[src/rtl/pipe_ctrl_pkg.sv]
// ============================================================================
//  Module      : pipe_ctrl_pkg
//  Description : Shared types and constants for the pipeline sequencer:
//                state encodings, register-index width and per-stage
//                enable/flush bundles.
//  Revision    : 1.0 - initial release
// ============================================================================
`default_nettype none

package pipe_ctrl_pkg;

    // Architectural register index width (32 GPRs)
    localparam int REG_IDX_WIDTH = 5;

    // Sequencer state encoding; also driven out on ctrl_state for debug
    localparam int PIPE_ST_WIDTH = 2;

    typedef enum logic [PIPE_ST_WIDTH-1:0] {
        PIPE_ST_RUN      = 2'd0,
        PIPE_ST_MEM_WAIT = 2'd1,
        PIPE_ST_TRAP     = 2'd2
    } pipe_st_e;

    // Write enables for the PC and the four pipeline registers
    typedef struct packed {
        logic pc;
        logic if_id;
        logic id_ex;
        logic ex_mem;
        logic mem_wb;
    } pipe_wen_t;

    // Bubble-load requests for the four pipeline registers
    typedef struct packed {
        logic if_id;
        logic id_ex;
        logic ex_mem;
        logic mem_wb;
    } pipe_flush_t;

    // True when a source operand is read and names the given destination
    function automatic logic src_hits_rd(
        input logic [REG_IDX_WIDTH-1:0] src_idx,
        input logic                     src_ren,
        input logic [REG_IDX_WIDTH-1:0] rd_idx
    );
        return src_ren && (src_idx == rd_idx);
    endfunction

endpackage

`default_nettype wire

[src/rtl/pipe_hazard_det.sv]
// ============================================================================
//  Module      : pipe_hazard_det
//  Description : Combinational load-use hazard detector. Flags when the
//                instruction in EX is a load writing a non-zero rd that the
//                instruction in ID reads through rs1 or rs2.
//  Revision    : 1.0 - initial release
// ============================================================================
`default_nettype none

module pipe_hazard_det
    import pipe_ctrl_pkg::*;
(
    input  logic [REG_IDX_WIDTH-1:0] id_rs1_idx,
    input  logic                     id_rs1_ren,
    input  logic [REG_IDX_WIDTH-1:0] id_rs2_idx,
    input  logic                     id_rs2_ren,
    input  logic [REG_IDX_WIDTH-1:0] id_ex_rd_idx,
    input  logic                     id_ex_rd_en,
    input  logic                     id_ex_is_load,
    output logic                     lu_hazard
);

    logic w_load_writes_rd;
    logic w_src_hit;

    // x0 is hard-wired to zero, so a load targeting it never creates a hazard
    assign w_load_writes_rd = id_ex_is_load && id_ex_rd_en && (id_ex_rd_idx != '0);

    // Either enabled source operand matching the load destination
    assign w_src_hit = src_hits_rd(id_rs1_idx, id_rs1_ren, id_ex_rd_idx)
                    || src_hits_rd(id_rs2_idx, id_rs2_ren, id_ex_rd_idx);

    assign lu_hazard = w_load_writes_rd && w_src_hit;

endmodule

`default_nettype wire

[src/rtl/pipe_ctrl.sv]
// ============================================================================
//  Module      : pipe_ctrl
//  Description : Central pipeline sequencer for the 5-stage core. Produces
//                write enables and bubble flushes for the PC and all pipeline
//                registers, resolving traps, multi-cycle data-bus accesses,
//                branch redirects and load-use hazards.
//                Optional feature macro: PIPE_CTRL_PERF_EN adds the
//                stall_cnt / flush_cnt performance counters.
//  Revision    : 1.0 - initial release
// ============================================================================
`default_nettype none

module pipe_ctrl
    import pipe_ctrl_pkg::*;
#(
    parameter int MEM_TO_W    = 8,
    parameter int MEM_TIMEOUT = 200
) (
    input  logic                     clk,
    input  logic                     rst_n,
    input  logic [REG_IDX_WIDTH-1:0] id_rs1_idx,
    input  logic                     id_rs1_ren,
    input  logic [REG_IDX_WIDTH-1:0] id_rs2_idx,
    input  logic                     id_rs2_ren,
    input  logic [REG_IDX_WIDTH-1:0] id_ex_rd_idx,
    input  logic                     id_ex_rd_en,
    input  logic                     id_ex_is_load,
    input  logic                     ex_br_taken,
    input  logic                     mem_req_valid,
    input  logic                     mem_req_ready,
    input  logic                     mem_rsp_valid,
    input  logic                     mem_excp,
    output logic                     pc_wen,
    output logic                     if_id_wen,
    output logic                     id_ex_wen,
    output logic                     ex_mem_wen,
    output logic                     mem_wb_wen,
    output logic                     if_id_flush,
    output logic                     id_ex_flush,
    output logic                     ex_mem_flush,
    output logic                     mem_wb_flush,
    output logic                     trap_redirect,
    output logic                     mem_timeout,
`ifdef PIPE_CTRL_PERF_EN
    output logic [31:0]              stall_cnt,
    output logic [31:0]              flush_cnt,
`endif
    output logic [PIPE_ST_WIDTH-1:0] ctrl_state
);

    // Last counter value before a bus access is declared timed out
    localparam logic [MEM_TO_W-1:0] c_TO_LAST = MEM_TO_W'(MEM_TIMEOUT - 1);

    pipe_st_e              r_state;
    pipe_st_e              w_state_nxt;
    logic [MEM_TO_W-1:0]   r_to_cnt;
    logic [MEM_TO_W-1:0]   w_to_cnt_nxt;
    logic                  r_trap_redirect;
    logic                  r_mem_timeout;
    logic                  w_timeout_fire;
    logic                  w_lu_hazard;
    pipe_wen_t             w_wen;
    pipe_flush_t           w_flush;

    pipe_hazard_det u_hazard (
        .id_rs1_idx    (id_rs1_idx),
        .id_rs1_ren    (id_rs1_ren),
        .id_rs2_idx    (id_rs2_idx),
        .id_rs2_ren    (id_rs2_ren),
        .id_ex_rd_idx  (id_ex_rd_idx),
        .id_ex_rd_en   (id_ex_rd_en),
        .id_ex_is_load (id_ex_is_load),
        .lu_hazard     (w_lu_hazard)
    );

    // Next-state and raw enable/flush decode, highest-priority cause first
    always_comb begin
        w_state_nxt    = r_state;
        w_to_cnt_nxt   = '0;
        w_timeout_fire = 1'b0;
        w_wen          = '{pc: 1'b1, if_id: 1'b1, id_ex: 1'b1, ex_mem: 1'b1, mem_wb: 1'b1};
        w_flush        = '0;

        case (r_state)
            PIPE_ST_RUN: begin
                if (mem_excp) begin
                    // Trapping instruction and everything younger is squashed
                    w_flush     = '1;
                    w_wen.pc    = 1'b0;
                    w_state_nxt = PIPE_ST_TRAP;
                end else if (mem_req_valid && !mem_rsp_valid) begin
                    // Hold everything up to MEM; feed a bubble into WB
                    w_wen.pc       = 1'b0;
                    w_wen.if_id    = 1'b0;
                    w_wen.id_ex    = 1'b0;
                    w_wen.ex_mem   = 1'b0;
                    w_flush.mem_wb = 1'b1;
                    if (mem_req_ready) begin
                        w_state_nxt = PIPE_ST_MEM_WAIT;
                    end
                end else if (ex_br_taken) begin
                    // Redirect wins over load-use: the dependent instruction is squashed anyway
                    w_flush.if_id = 1'b1;
                    w_flush.id_ex = 1'b1;
                end else if (w_lu_hazard) begin
                    // Hold PC/IF-ID, inject one bubble into EX
                    w_wen.pc      = 1'b0;
                    w_wen.if_id   = 1'b0;
                    w_flush.id_ex = 1'b1;
                end
            end

            PIPE_ST_MEM_WAIT: begin
                // Exceptions are not sampled here; the access must finish or time out
                if (mem_rsp_valid) begin
                    w_state_nxt = PIPE_ST_RUN;
                end else if (r_to_cnt == c_TO_LAST) begin
                    w_flush        = '1;
                    w_wen.pc       = 1'b0;
                    w_timeout_fire = 1'b1;
                    w_state_nxt    = PIPE_ST_TRAP;
                end else begin
                    w_wen.pc       = 1'b0;
                    w_wen.if_id    = 1'b0;
                    w_wen.id_ex    = 1'b0;
                    w_wen.ex_mem   = 1'b0;
                    w_flush.mem_wb = 1'b1;
                    w_to_cnt_nxt   = r_to_cnt + 1'b1;
                end
            end

            PIPE_ST_TRAP: begin
                // PC takes the trap vector; squash the wrong-path fetches
                w_flush.if_id = 1'b1;
                w_flush.id_ex = 1'b1;
                w_state_nxt   = PIPE_ST_RUN;
            end

            default: begin
                w_state_nxt = PIPE_ST_RUN;
            end
        endcase
    end

    // State, timeout counter and registered pulses
    always_ff @(posedge clk or negedge rst_n) begin
        if (!rst_n) begin
            r_state         <= PIPE_ST_RUN;
            r_to_cnt        <= '0;
            r_trap_redirect <= 1'b0;
            r_mem_timeout   <= 1'b0;
        end else begin
            r_state         <= w_state_nxt;
            r_to_cnt        <= w_to_cnt_nxt;
            r_trap_redirect <= (w_state_nxt == PIPE_ST_TRAP);
            r_mem_timeout   <= w_timeout_fire;
        end
    end

    // Flush overrides wen on the same register; everything is quiet in reset
    assign pc_wen       = rst_n & w_wen.pc;
    assign if_id_wen    = rst_n & w_wen.if_id  & ~w_flush.if_id;
    assign id_ex_wen    = rst_n & w_wen.id_ex  & ~w_flush.id_ex;
    assign ex_mem_wen   = rst_n & w_wen.ex_mem & ~w_flush.ex_mem;
    assign mem_wb_wen   = rst_n & w_wen.mem_wb & ~w_flush.mem_wb;
    assign if_id_flush  = rst_n & w_flush.if_id;
    assign id_ex_flush  = rst_n & w_flush.id_ex;
    assign ex_mem_flush = rst_n & w_flush.ex_mem;
    assign mem_wb_flush = rst_n & w_flush.mem_wb;

    assign trap_redirect = r_trap_redirect;
    assign mem_timeout   = r_mem_timeout;
    assign ctrl_state    = r_state;

`ifdef PIPE_CTRL_PERF_EN
    logic [31:0] r_stall_cnt;
    logic [31:0] r_flush_cnt;

    // Free-running, wrapping stall and front-end flush counters
    always_ff @(posedge clk or negedge rst_n) begin
        if (!rst_n) begin
            r_stall_cnt <= '0;
            r_flush_cnt <= '0;
        end else begin
            if (!pc_wen) begin
                r_stall_cnt <= r_stall_cnt + 32'd1;
            end
            if (if_id_flush) begin
                r_flush_cnt <= r_flush_cnt + 32'd1;
            end
        end
    end

    assign stall_cnt = r_stall_cnt;
    assign flush_cnt = r_flush_cnt;
`endif

endmodule

`default_nettype wire

[config.mk]
export PLATFORM = ihp-sg13g2
export DESIGN_NAME = pipe_ctrl
export DESIGN_NICKNAME = d
export VERILOG_FILES = /design/src/rtl/pipe_ctrl_pkg.sv /design/src/rtl/pipe_hazard_det.sv /design/src/rtl/pipe_ctrl.sv
export SDC_FILE = /design/constraint.sdc
export NUM_CORES = 1
export LEC_CHECK = 0
export BUFFER_PORTS_ARGS = -buffer_cell sg13g2_buf_2
export CORE_UTILIZATION = 28
export CTS_CLUSTER_DIAMETER = 40
export DETAILED_ROUTE_END_ITERATION = 8
export GPL_TIMING_DRIVEN = 0
export PLACE_DENSITY = 0.6
export SYNTH_ARGS = -nofsm -noshare
export SYNTH_HDL_FRONTEND = slang
export SYNTH_HIERARCHICAL = 1
export SYNTH_SLANG_ARGS = --single-unit
[constraint.sdc]
create_clock -name clk -period 1.8 [get_ports clk]
set_input_delay 0.36 -clock clk [delete_from_list [all_inputs] [get_ports clk]]
set_output_delay 0.36 -clock clk [all_outputs]
set_load 0.02 [all_outputs]
### Yosys cells after proc, flatten, opt, wreduce, memory -nomap -nowiden

Cells that the tools add are included.

* mux-type cells: 32
* equality and inequality tests: 6
* bitwise gates (word level): 16
* add/subtract/negate cells: 1
* reduce and logical (&&, ||, !) cells: 10

Operators by type and width (number)
* $mux 8: 3
* $mux 2: 11
* $and 1x1->1: 12
* $eq 5x5->1: 2
* $mux 1: 10
* $add 8x1->8 const B: 1
* $eq 8x8->1 const B: 1
* $mux 4: 2
* $pmux 2 s2: 2
* $pmux 4 s2: 1
* $logic_and 1x1->1: 6
* $mux 3: 2
* $pmux 2 s3: 1
* $reduce_bool 5->1: 1
* $eq 2x2->1 const B: 2
* $not 1->1: 4
* $eq 2x1->1 const B: 1
* $logic_not 2->1: 1
* $logic_not 1->1: 1
* $logic_or 1x1->1: 1

* bits in registers: 12
* input port bits: 26
* output and inout bits: 13
* word-level logic and storage cells: 69

### Logic depth before layout (Yosys ltp)

Gate-level depths: netlist (run 1).

* word-level depth: 11
* gate-level depth with buffers: 8

### Modules after synthesis

The synthesis (run 1) kept the hierarchy.

By module, submodules not included
* pipe_ctrl: seq. area each 538.9 um^2, times used 1, area an instance 1108.5 um^2, cells an instance 69
* pipe_hazard_det: seq. area each 0.0 um^2, times used 1, area an instance 244.9 um^2, cells an instance 18

### Worst setup path after synthesis (run 1)

Ideal clock, no wire load.

* kind: in2out
* start point: input mem_req_valid
* end point: output if_id_wen
* buffers on the path: 1
* required time: 1.440 ns
* slack: 0.157 ns
* arrival: 1.283 ns
* cell stages on the path: 5
* cells stage by stage: or2_1 > a221oi_1 > a22oi_1 > nor2b_1 > buf_1

* cells in the longest elaborated chain, start to end: 6

RTL lines
* start, declared: RTL line pipe_ctrl.sv:29 `input logic mem_req_valid,`
* $logic_and 1x1->1 (*): RTL line pipe_ctrl.sv:91 `end else if (mem_req_valid && !mem_rsp_valid) begin`
* $mux 2: RTL line pipe_ctrl.sv:91
* $mux 3 or $mux 2 (tied branches): RTL line pipe_ctrl.sv:86 `if (mem_excp) begin`
* $pmux 4 s2 or $pmux 2 s3 (tied branches): RTL line pipe_ctrl.sv:84 `case (r_state)`
* $and 1x1->1 or $not 1->1 (tied branches): RTL line pipe_ctrl.sv:162 `assign if_id_wen = rst_n & w_wen.if_id & ~w_flush.if_id;`
* $and 1x1->1 (*): RTL line pipe_ctrl.sv:162
* end, declared: RTL line pipe_ctrl.sv:34 `output logic if_id_wen,`

Every way passes the cells marked *; elsewhere a longest branch is shown, timed or not.

### Final worst setup path (run 1)

* start point: input id_ex_rd_idx[4]
* end point: output id_ex_flush

* cells in the longest elaborated chain, start to end: 10

RTL lines
* start, declared: RTL line pipe_ctrl.sv:25 `input logic [REG_IDX_WIDTH-1:0] id_ex_rd_idx,`
* $eq 5x5->1: RTL line pipe_ctrl_pkg.sv:47 `return src_ren && (src_idx == rd_idx);`
* $logic_and 1x1->1: RTL line pipe_ctrl_pkg.sv:47
* $logic_or 1x1->1: RTL line pipe_hazard_det.sv:31 `|| src_hits_rd(id_rs2_idx, id_rs2_ren, id_ex_rd_idx);`
* $logic_and 1x1->1 (*): RTL line pipe_hazard_det.sv:33 `assign lu_hazard = w_load_writes_rd && w_src_hit;`
* net w_lu_hazard: RTL line pipe_ctrl.sv:61 `logic w_lu_hazard;`
* $mux 1 (*): RTL line pipe_ctrl.sv:105 `end else if (w_lu_hazard) begin`
* $mux 1 (*): RTL line pipe_ctrl.sv:101 `end else if (ex_br_taken) begin`
* $mux 2 (*): RTL line pipe_ctrl.sv:91
* $mux 2 (*): RTL line pipe_ctrl.sv:86
* $pmux 2 s3 (*): RTL line pipe_ctrl.sv:84
* $and 1x1->1 (*): RTL line pipe_ctrl.sv:167 `assign id_ex_flush = rst_n & w_flush.id_ex;`
* end, declared: RTL line pipe_ctrl.sv:39 `output logic id_ex_flush,`

The timed path passes the listed nets; every way through them passes the cells marked *.

==> metrics.txt, run 1 <==
status=completed; # port buffers=38; fin. max-slew vios=0; crit-path leading delay family=simple AND/OR/NAND/NOR gates; Yosys top cell by area=dfrbpq_1; f_max=0.5819 GHz; hold path startpoint=r_to_cnt[0]$_DFF_PN0_; Pleak=189.3 nW; Syn Inst Count=87; CTS tree=built; Critical Path AT=1360 ps; total chip power=0.0005205 W; Startpoint Class=input port; antenna viol nets, final=0; vias per cell=5.459; drt initial violations=44; gpl congestion=0.5837; chip height=104.5 um; Worst-path clk slew=60 ps; commonest cells in the netlist=nor2_1 (12), xor2_1 (12), dfrbpq_1 (11); Tcrit/Tclk final=95.47%; r2r endpoint=r_to_cnt[7]$_DFF_PN0_; clock period minus worst slack=1718 ps; Starting Density=28.78%; CP Launch Point=id_ex_rd_idx[4]; Root Driver=buf_2; Critical R2R Launch=r_to_cnt[0]$_DFF_PN0_; initial antenna violation count=0; Crit-path slowest cell=nor4_2; via count=726; DP HPWL=2592 um; r2r setup slk=860 ps; CTS buffer count=3; fin nets=160; max-fanout violation count=0; Die W=104.5 um; Routed WL per cell=23.70 um; flop and latch count out of synthesis=11; design area=1820 um2; Worst path max stage delay=150 ps; Synth Warn #=4; worst skew pair latency=160 ps; actual slew at the worst max-slew pin=240.6 ps; fill count=310; Area contributors post-synth=dfrbpq_1 (40%), xor2_1 (13%), nor2_1 (6.4%), xnor2_1 (5.4%), nor4_2 (3.2%); Hold Vio Cnt, Final=0; I/O Pins=39; worst-path maximum fanout=3; DRC=0; Unique masters post-synth=26; total grt overflow=0; all-layer global routing usage=4.119%; worst vdd ir=0.004316 V; ys flop type=dfrbpq_1; relative slew slack=90.40%; first-pass GRT wire length=4824 um; Hold Path Class=reg2reg; critical path, cell by cell=buf_2 -> xor2_1 -> nor4_2 -> nand3_1 -> a21oi_2 -> or2_1 -> a21oi_2 -> or2_1 -> a21oi_2 -> buf_8; die area=10930 um2; Routed WL=3152 um; Tapcell Cnt=0; number of diodes=0; Max-cap violations=0; Area Growth Syn to Fin=34.45%; CTS Hold Bufs=0; num rows=18; vias in the first global route=771; Setup CP Type=in2out; fraction of layout cells with a size suffix above 1=37.59%; H-Tree Depth=1; Hold Slack=316.1 ps; register area share after synthesis=39.81%; final core area utilization=38.70%; final setup vio count=0; Post-Syn Nets=113; Yosys top cell area share=39.81%; Worst path most repeated cell=a21oi_2; Pwr Density=286.0 nW/um2; Worst Hold Depth=1; hold endpoint=r_to_cnt[0]$_DFF_PN0_; CTS max path bufs=2; area of the core=4703 um2; instance area after placement=1713 um2; Avg Inst Size Synth=15.56 um2; TritonCTS sink count=11; largest net degree at the start of global routing=9; Crit. End Element=output pin; Final Skew=2.350 ps; Mapped Area=1354 um2; data required time of the worst path=1440 ps; drt pass-1 iters=4; Buf+Inv Stages, Crit Path=2; number of cells on the worst reg-to-reg path=4
## where the power goes
part           switching, W  internal [W]
clock network     0.0000477     0.0000349
logic             0.0000507     0.0000528
registers        0.00000281      0.000331
total              0.000101      0.000419
## layout make-up
cell class	count	area, um2	share of cell area, %
sequential	11	538.9	29.61
buffer	3	21.77	1.196
clock inverter	1	5.443	0.2991
clock buffer	3	27.22	1.496
timing repair buffer	42	417.3	22.93
inverter	3	16.33	0.8973
multi-input combinational	70	792.9	43.57
## cells in the final DEF, fill, tap and decap left out
| cell | instances |
|---|---|
| a21oi_2 | 3 |
| inv_1 | 4 |
| and4_1 | 2 |
| xor2_1 | 12 |
| and2_1 | 3 |
| a21o_1 | 1 |
| buf_2 | 38 |
| o21ai_1 | 1 |
| or2_1 | 4 |
| and3_2 | 1 |
| a21oi_1 | 1 |
| buf_1 | 7 |
| nor2b_1 | 1 |
| nand2_1 | 5 |
| nand2b_1 | 2 |
| nand3b_1 | 2 |
| a21o_2 | 1 |
| nand3_1 | 4 |
| nor4_1 | 1 |
| a221oi_1 | 1 |
| nor2_1 | 12 |
| and2_2 | 1 |
| nor3_2 | 1 |
| xnor2_1 | 5 |
| nor4_2 | 2 |
| nand4_1 | 2 |
| dfrbpq_1 | 11 |
| a22oi_1 | 2 |
| buf_8 | 3 |
## registers in the layout, summed over array words and instances, names as in the netlist
signal / cells
trap_redirect: 1
ctrl_state: 1
mem_timeout: 1
r_to_cnt: 8
## how the worst max path moves through the flow
stage | endpoint | cells past startpoint
floorplan | if_id_wen | 5
global placement | id_ex_flush | 10
detailed placement | id_ex_flush | 10
CTS | id_ex_flush | 10
global route | id_ex_flush | 10
finish | id_ex_flush | 10
## worst reg2reg max path, stage delays in order (launching register included)
cell	delay (ps)
dfrbpq_1	230
and4_1	240
nand4_1	150
xor2_1	120
nor2_1	70
## what timing repair did
action                     CTS  global route
setup buffers                0             2
setup endpoints to repair    0             2
gates resized for setup      0             6
## metrics by stage
step	setup slack [ps]	TNS, ps	std cells
after floorplan	157.4	0	87
after global placement	62.26	0	125
after detailed placement	41.11	0	127
after CTS	37.01	0	131
after global routing	-2.458	-2.458	133
final	81.62	0	133
## kinds of logic (layout without fill, tap and decap cells)
logic type / after synthesis / count (layout) / share of synthesized area (%)
simple gates: 43 / 43 / 31.10
buf+inv: 6 / 52 / 2.815
flops: 11 / 11 / 39.81
xor+xnor: 17 / 17 / 18.23
compound gates: 10 / 10 / 8.038
## layer usage
metal | vias up | share of wire, % | wire, um | GRT usage (%)
Metal1 | 394 | - | - | -
Metal2 | 320 | 53 | 1665 | 9.928
Metal3 | 12 | 45 | 1419 | 6.910
Metal4 | 0 | 2.1 | 66 | 0
Metal5 | - | 0 | 0 | 0
No activity file was read; power rests on OpenSTA's default activity.
==> inputs of run 2 (changes only) <==
- SETUP_SLACK_MARGIN: unset -> 0.4
==> metrics.txt, run 2 (synthesis results as in run 1) <==
number of diodes=0; max reg flops=8; # port buffers=38; first-pass GRT wire length=5472 um; fill count=297; fin. max-slew vios=0; worst skew pair latency=160 ps; drt pass-1 iters=4; total grt overflow=0; worst-path maximum fanout=2; Placed Instances=127; vias in the first global route=842; Crit. End Element=output pin; drt initial violations=20; Tcrit/Tclk final=96.17%; CTS buffer count=3; fin nets=170; Placement Setup Slack=55.51 ps; Final Skew=5.703 ps; H-Tree Depth=1; Starting Density=28.78%; largest net degree at the start of global routing=9; vias per cell=5.392; Seq. cell area=553.4 um2; Root Driver=buf_2; setup TNS=0 ps; chip height=104.5 um; Pleak=176.7 nW; antenna viol nets, final=0; DRC=0; RSZ-0062 raised after global routing=yes; I/O Pins=39; Routed WL per cell=24.88 um; Area Growth Syn to Fin=56.84%; Pwr Density=261.5 nW/um2; Hold Vio Cnt, Final=0; CTS tree=built; max-fanout violation count=0; Hold Slack=353.3 ps; gpl congestion=0.5901; multi-input logic area=802.0 um2; CTS Hold Bufs=0; relative slew slack=93.39%; status=completed; via count=771; commonest non-fill, non-tap cells in the layout=buf_2 (31), buf_8 (14), xor2_1 (12), buf_1 (12), nor2_1 (11); fin cells=143; final setup vio count=0; Critical Path AT=1370 ps; f_max=0.5777 GHz; commonest non-fill, non-tap cell in the layout=buf_2; Routed WL=3558 um; Setup CP Type=in2out; num rows=18; area of the core=4703 um2; all-layer global routing usage=4.602%; CTS max path bufs=2; initial antenna violation count=0; Startpoint Class=input port; Die W=104.5 um; TritonCTS sink count=11; clock period minus worst slack=1731 ps; Max-cap violations=0; Worst-path clk slew=60 ps; fraction of layout cells with a size suffix above 1=46.85%; Top reg by flops=r_to_cnt; data required time of the worst path=1440 ps; DP HPWL=2712 um; die area=10930 um2; worst setup margin=68.90 ps; worst vdd ir=0.0009448 V; actual slew at the worst max-slew pin=165.7 ps; Hold Path Class=reg2reg; Tapcell Cnt=0
## run 2: changes by cell type in the layout (fill, tap and decap cells not counted), sizes merged
cell	delta
buf	+10
## run 2: repair_timing
item	CTS	global route
setup buffers	6	6
pin swaps	14	8
gates resized for setup	19	15
endpoints found under the setup margin	8	9
## run 2: routing by layer
metal | GRT usage, % | vias up | wire length [um]
Metal1 | - | 418 | -
Metal2 | 11.51 | 351 | 1951
Metal4 | 0 | 0 | 3
Metal3 | 7.414 | 2 | 1603
Metal5 | 0 | - | 0
## run 2: cell type report
cell class	instances	area share, %
clock inverter	1	0.2564
buffer	3	1.197
clock buffer	3	1.282
multi-input combinational	70	37.78
inverter	3	0.8547
sequential	11	26.07
timing repair buffer	52	32.56
## run 2: final timing paths
| path | slack [ps] | start | cells past startpoint | end |
|---|---|---|---|---|
| max | 70 | id_rs2_idx[1] | 10 | id_ex_flush |
| min | 350 | r_to_cnt[2]$_DFF_PN0_ | 2 | r_to_cnt[2]$_DFF_PN0_ |
| max reg2reg | 780 | r_to_cnt[0]$_DFF_PN0_ | 5 | r_to_cnt[7]$_DFF_PN0_ |
| min reg2reg | 350 | r_to_cnt[2]$_DFF_PN0_ | 2 | r_to_cnt[2]$_DFF_PN0_ |
| max in group asynchronous | 1210 | rst_n | 2 | mem_timeout$_DFF_PN0_ |
| min in group asynchronous | 450 | rst_n | 2 | r_to_cnt[4]$_DFF_PN0_ |
## run 2: worst max-delay path, cell delays in order
cell and delay [ps]:
buf_2 60, xor2_1 110, nor4_2 150, nand3_1 130
a21oi_2 100, or2_1 100, a21oi_2 70, or2_1 120
a21oi_2 80, buf_8 90
## run 2: stage by stage
stage	total power (W)	utilization, %	cell area, um2
6_report	0.0005552	45.14	2123
2_1_floorplan	0.0003894	-	1364
5_1_grt	0.0005753	45.14	2123
4_1_cts	0.0005354	41.67	1960
3_5_place_dp	0.0004368	36.65	1724
3_3_place_gp	0.0004340	36.34	1709
## run 2: where the power goes
part	total [W]	internal, W	switching (W)
Combinational	0.000136	0.0000803	0.0000560
Clock	0.0000835	0.0000349	0.0000484
Sequential	0.000335	0.000333	0.00000237
==> inputs of run 3 (changes only) <==
- ABC_AREA: unset -> 1
- HOLD_SLACK_MARGIN: unset -> 0.15
- clock period: 1.8 -> 1.9 ns (I/O delays scaled with it)
==> metrics.txt, run 3 <==
status=completed; first-pass GRT wire length=5558 um; Critical R2R Launch=r_to_cnt[1]$_DFF_PN0_; vias per cell=5.178; Startpoint Class=input port; register area share after synthesis=38.27%; I/O Pins=39; Mapped Area=1408 um2; num rows=18; vias in the first global route=853; Final Skew=1.347 ps; hold endpoint=r_to_cnt[0]$_DFF_PN0_; worst vdd ir=0.001152 V; Starting Density=29.33%; fraction of layout cells with a size suffix above 1=41.10%; gpl congestion=0.5685; commonest non-fill, non-tap cells in the layout=buf_2 (29), nor2_1 (16), nand2_1 (15); f_max=0.6116 GHz; # port buffers=38; Area Growth Syn to Fin=50.52%; Routed WL=3640 um; Crit. End Element=output pin; Top reg by flops=r_to_cnt; Area contributors post-synth=dfrbpq_1 (38%), nand2_1 (9.3%), nor2_1 (8.8%), inv_1 (5.8%), nand3_1 (5.8%); Hold Path Class=reg2reg; instance area after placement=1776 um2; via count=844; CTS max path bufs=2; Pleak=183.1 nW; fin nets=190; Hold Vio Cnt, Final=0; chip height=105.9 um; Critical Path AT=1250 ps; Max-cap violations=0; commonest non-fill, non-tap cell in the layout=buf_2; Worst-path clk slew=40 ps; relative slew slack=91.21%; largest net degree at the start of global routing=9; drt initial violations=98; Worst Hold Depth=1; Avg Inst Size Synth=12.46 um2; H-Tree Depth=1; CTS tree=built; DRC=0; all-layer global routing usage=4.540%; Routed WL per cell=22.33 um; Synth Warn #=4; number of cells on the worst reg-to-reg path=6; CTS Hold Bufs=0; Tcrit/Tclk final=86.05%; r2r setup slk=900 ps; Post-Syn Nets=139; Setup CP Type=in2out; actual slew at the worst max-slew pin=220.3 ps; max reg flops=8; CP Launch Point=id_rs2_idx[3]; drt pass-1 iters=4; Die W=105.9 um; Root Driver=buf_4; flop and latch count out of synthesis=11; worst skew pair latency=170 ps; TritonCTS sink count=11; data required time of the worst path=1520 ps; setup TNS=0 ps; fin. max-slew vios=0; Yosys top cell by area=dfrbpq_1; antenna viol nets, final=0; total grt overflow=0; Pwr Density=260.6 nW/um2; RSZ-0062 raised after global routing=yes; die area=11220 um2; Yosys top cell area share=38.27%; Syn Inst Count=113; final setup vio count=0; most common cell in the netlist=nand2_1; design area=2119 um2; commonest cells in the netlist=nand2_1 (18), nor2_1 (17), inv_1 (15); max-fanout violation count=0; worst-path maximum fanout=2; CTS buffer count=3; area of the core=4801 um2; number of diodes=0; clock period minus worst slack=1635 ps; initial antenna violation count=0; hold path startpoint=r_to_cnt[0]$_DFF_PN0_; r2r endpoint=r_to_cnt[7]$_DFF_PN0_; Unique masters post-synth=21; Tapcell Cnt=0; ys flop type=dfrbpq_1; DP HPWL=2755 um
[run 3: cell types whose count changed in the layout (fill, tap and decap cells not counted), moves of 4 or more]
cell | before | now
inv_2 | 1 | 6
inv_1 | 3 | 13
xor2_1 | 12 | 4
dfrbpq_1 | 3 | 7
dfrbpq_2 | 8 | 4
or2_1 | 4 | 0
nor2_1 | 11 | 16
nor3_1 | 0 | 8
buf_8 | 14 | 10
nand3_1 | 4 | 9
nand2_1 | 5 | 15
nand2_2 | 0 | 6
buf_1 | 12 | 8
[run 3: repair_timing]
item	in CTS	in global routing
setup buffers	3	3
gates resized for setup	16	13
setup endpoints to repair	9	7
pin swaps	13	3
[run 3: layer usage]
metal | wire, um | track usage [%] | vias to the layer above
Metal4 | 105 | 0 | 0
Metal1 | - | - | 463
Metal3 | 1628 | 7.219 | 20
Metal2 | 1906 | 11.44 | 361
Metal5 | 0 | 0 | -
[run 3: metrics by stage]
step                      util [%]  cells  total power (W)  setup slack, ps  hold slack, ps
after floorplan                  -    113        0.0003675            400.1           260.1
after global placement       36.70    151        0.0004107            267.2           274.9
after detailed placement     37.00    153        0.0004137            80.56           276.4
after CTS                    41.84    160        0.0005413            288.4           289.3
after global routing         44.14    163        0.0005773            195.2           292.6
final                        44.14    163        0.0005523            265.0           272.2
[run 3: worst max-delay path by stage]
stage	end	slack, ps	cells after the start
2_1_floorplan	if_id_wen	400	10
3_3_place_gp	if_id_wen	270	12
3_5_place_dp	if_id_wen	80	9
4_1_cts	if_id_wen	290	11
5_1_grt	if_id_wen	200	12
6_report	if_id_wen	270	12
[run 3: kinds of logic (layout without fill, tap and decap cells)]
| logic type | count (synthesis) | count (layout) | share of synthesized area, % |
|---|---|---|---|
| flip-flops | 11 | 11 | 38.27 |
| buffers and inverters | 22 | 72 | 9.407 |
| AND/OR/NAND/NOR | 64 | 64 | 38.66 |
| XOR/XNOR | 7 | 7 | 7.216 |
| AO/OA/AOI/OAI | 9 | 9 | 6.443 |
[run 3: layout make-up]
type / count / area, um2
Clock buffer: 3 / 43.55
Multi-Input combinational cell: 80 / 756.6
Fill cell: 303 / 2682
Inverter: 19 / 119.8
Sequential cell: 11 / 546.1
Clock inverter: 1 / 5.443
Timing Repair Buffer: 46 / 624.2
Buffer: 3 / 23.59
[run 3: critical path, stage by stage]
cell and delay, ps:
buf_16 60, xnor2_1 100, nand2_2 90, nor2_2 70
nand2_2 50, a21oi_2 60, and2_1 100, nand2b_1 70
nand2_2 50, a21oi_2 60, buf_2 90, buf_8 80
[run 3: report_power, final]
| group | internal (W) | total [W] | switching (W) |
|---|---|---|---|
| combinational | 0.0000662 | 0.000122 | 0.0000557 |
| clock | 0.0000596 | 0.000111 | 0.0000514 |
| sequential | 0.000316 | 0.000319 | 0.00000272 |
| total | 0.000442 | 0.000552 | 0.000110 |
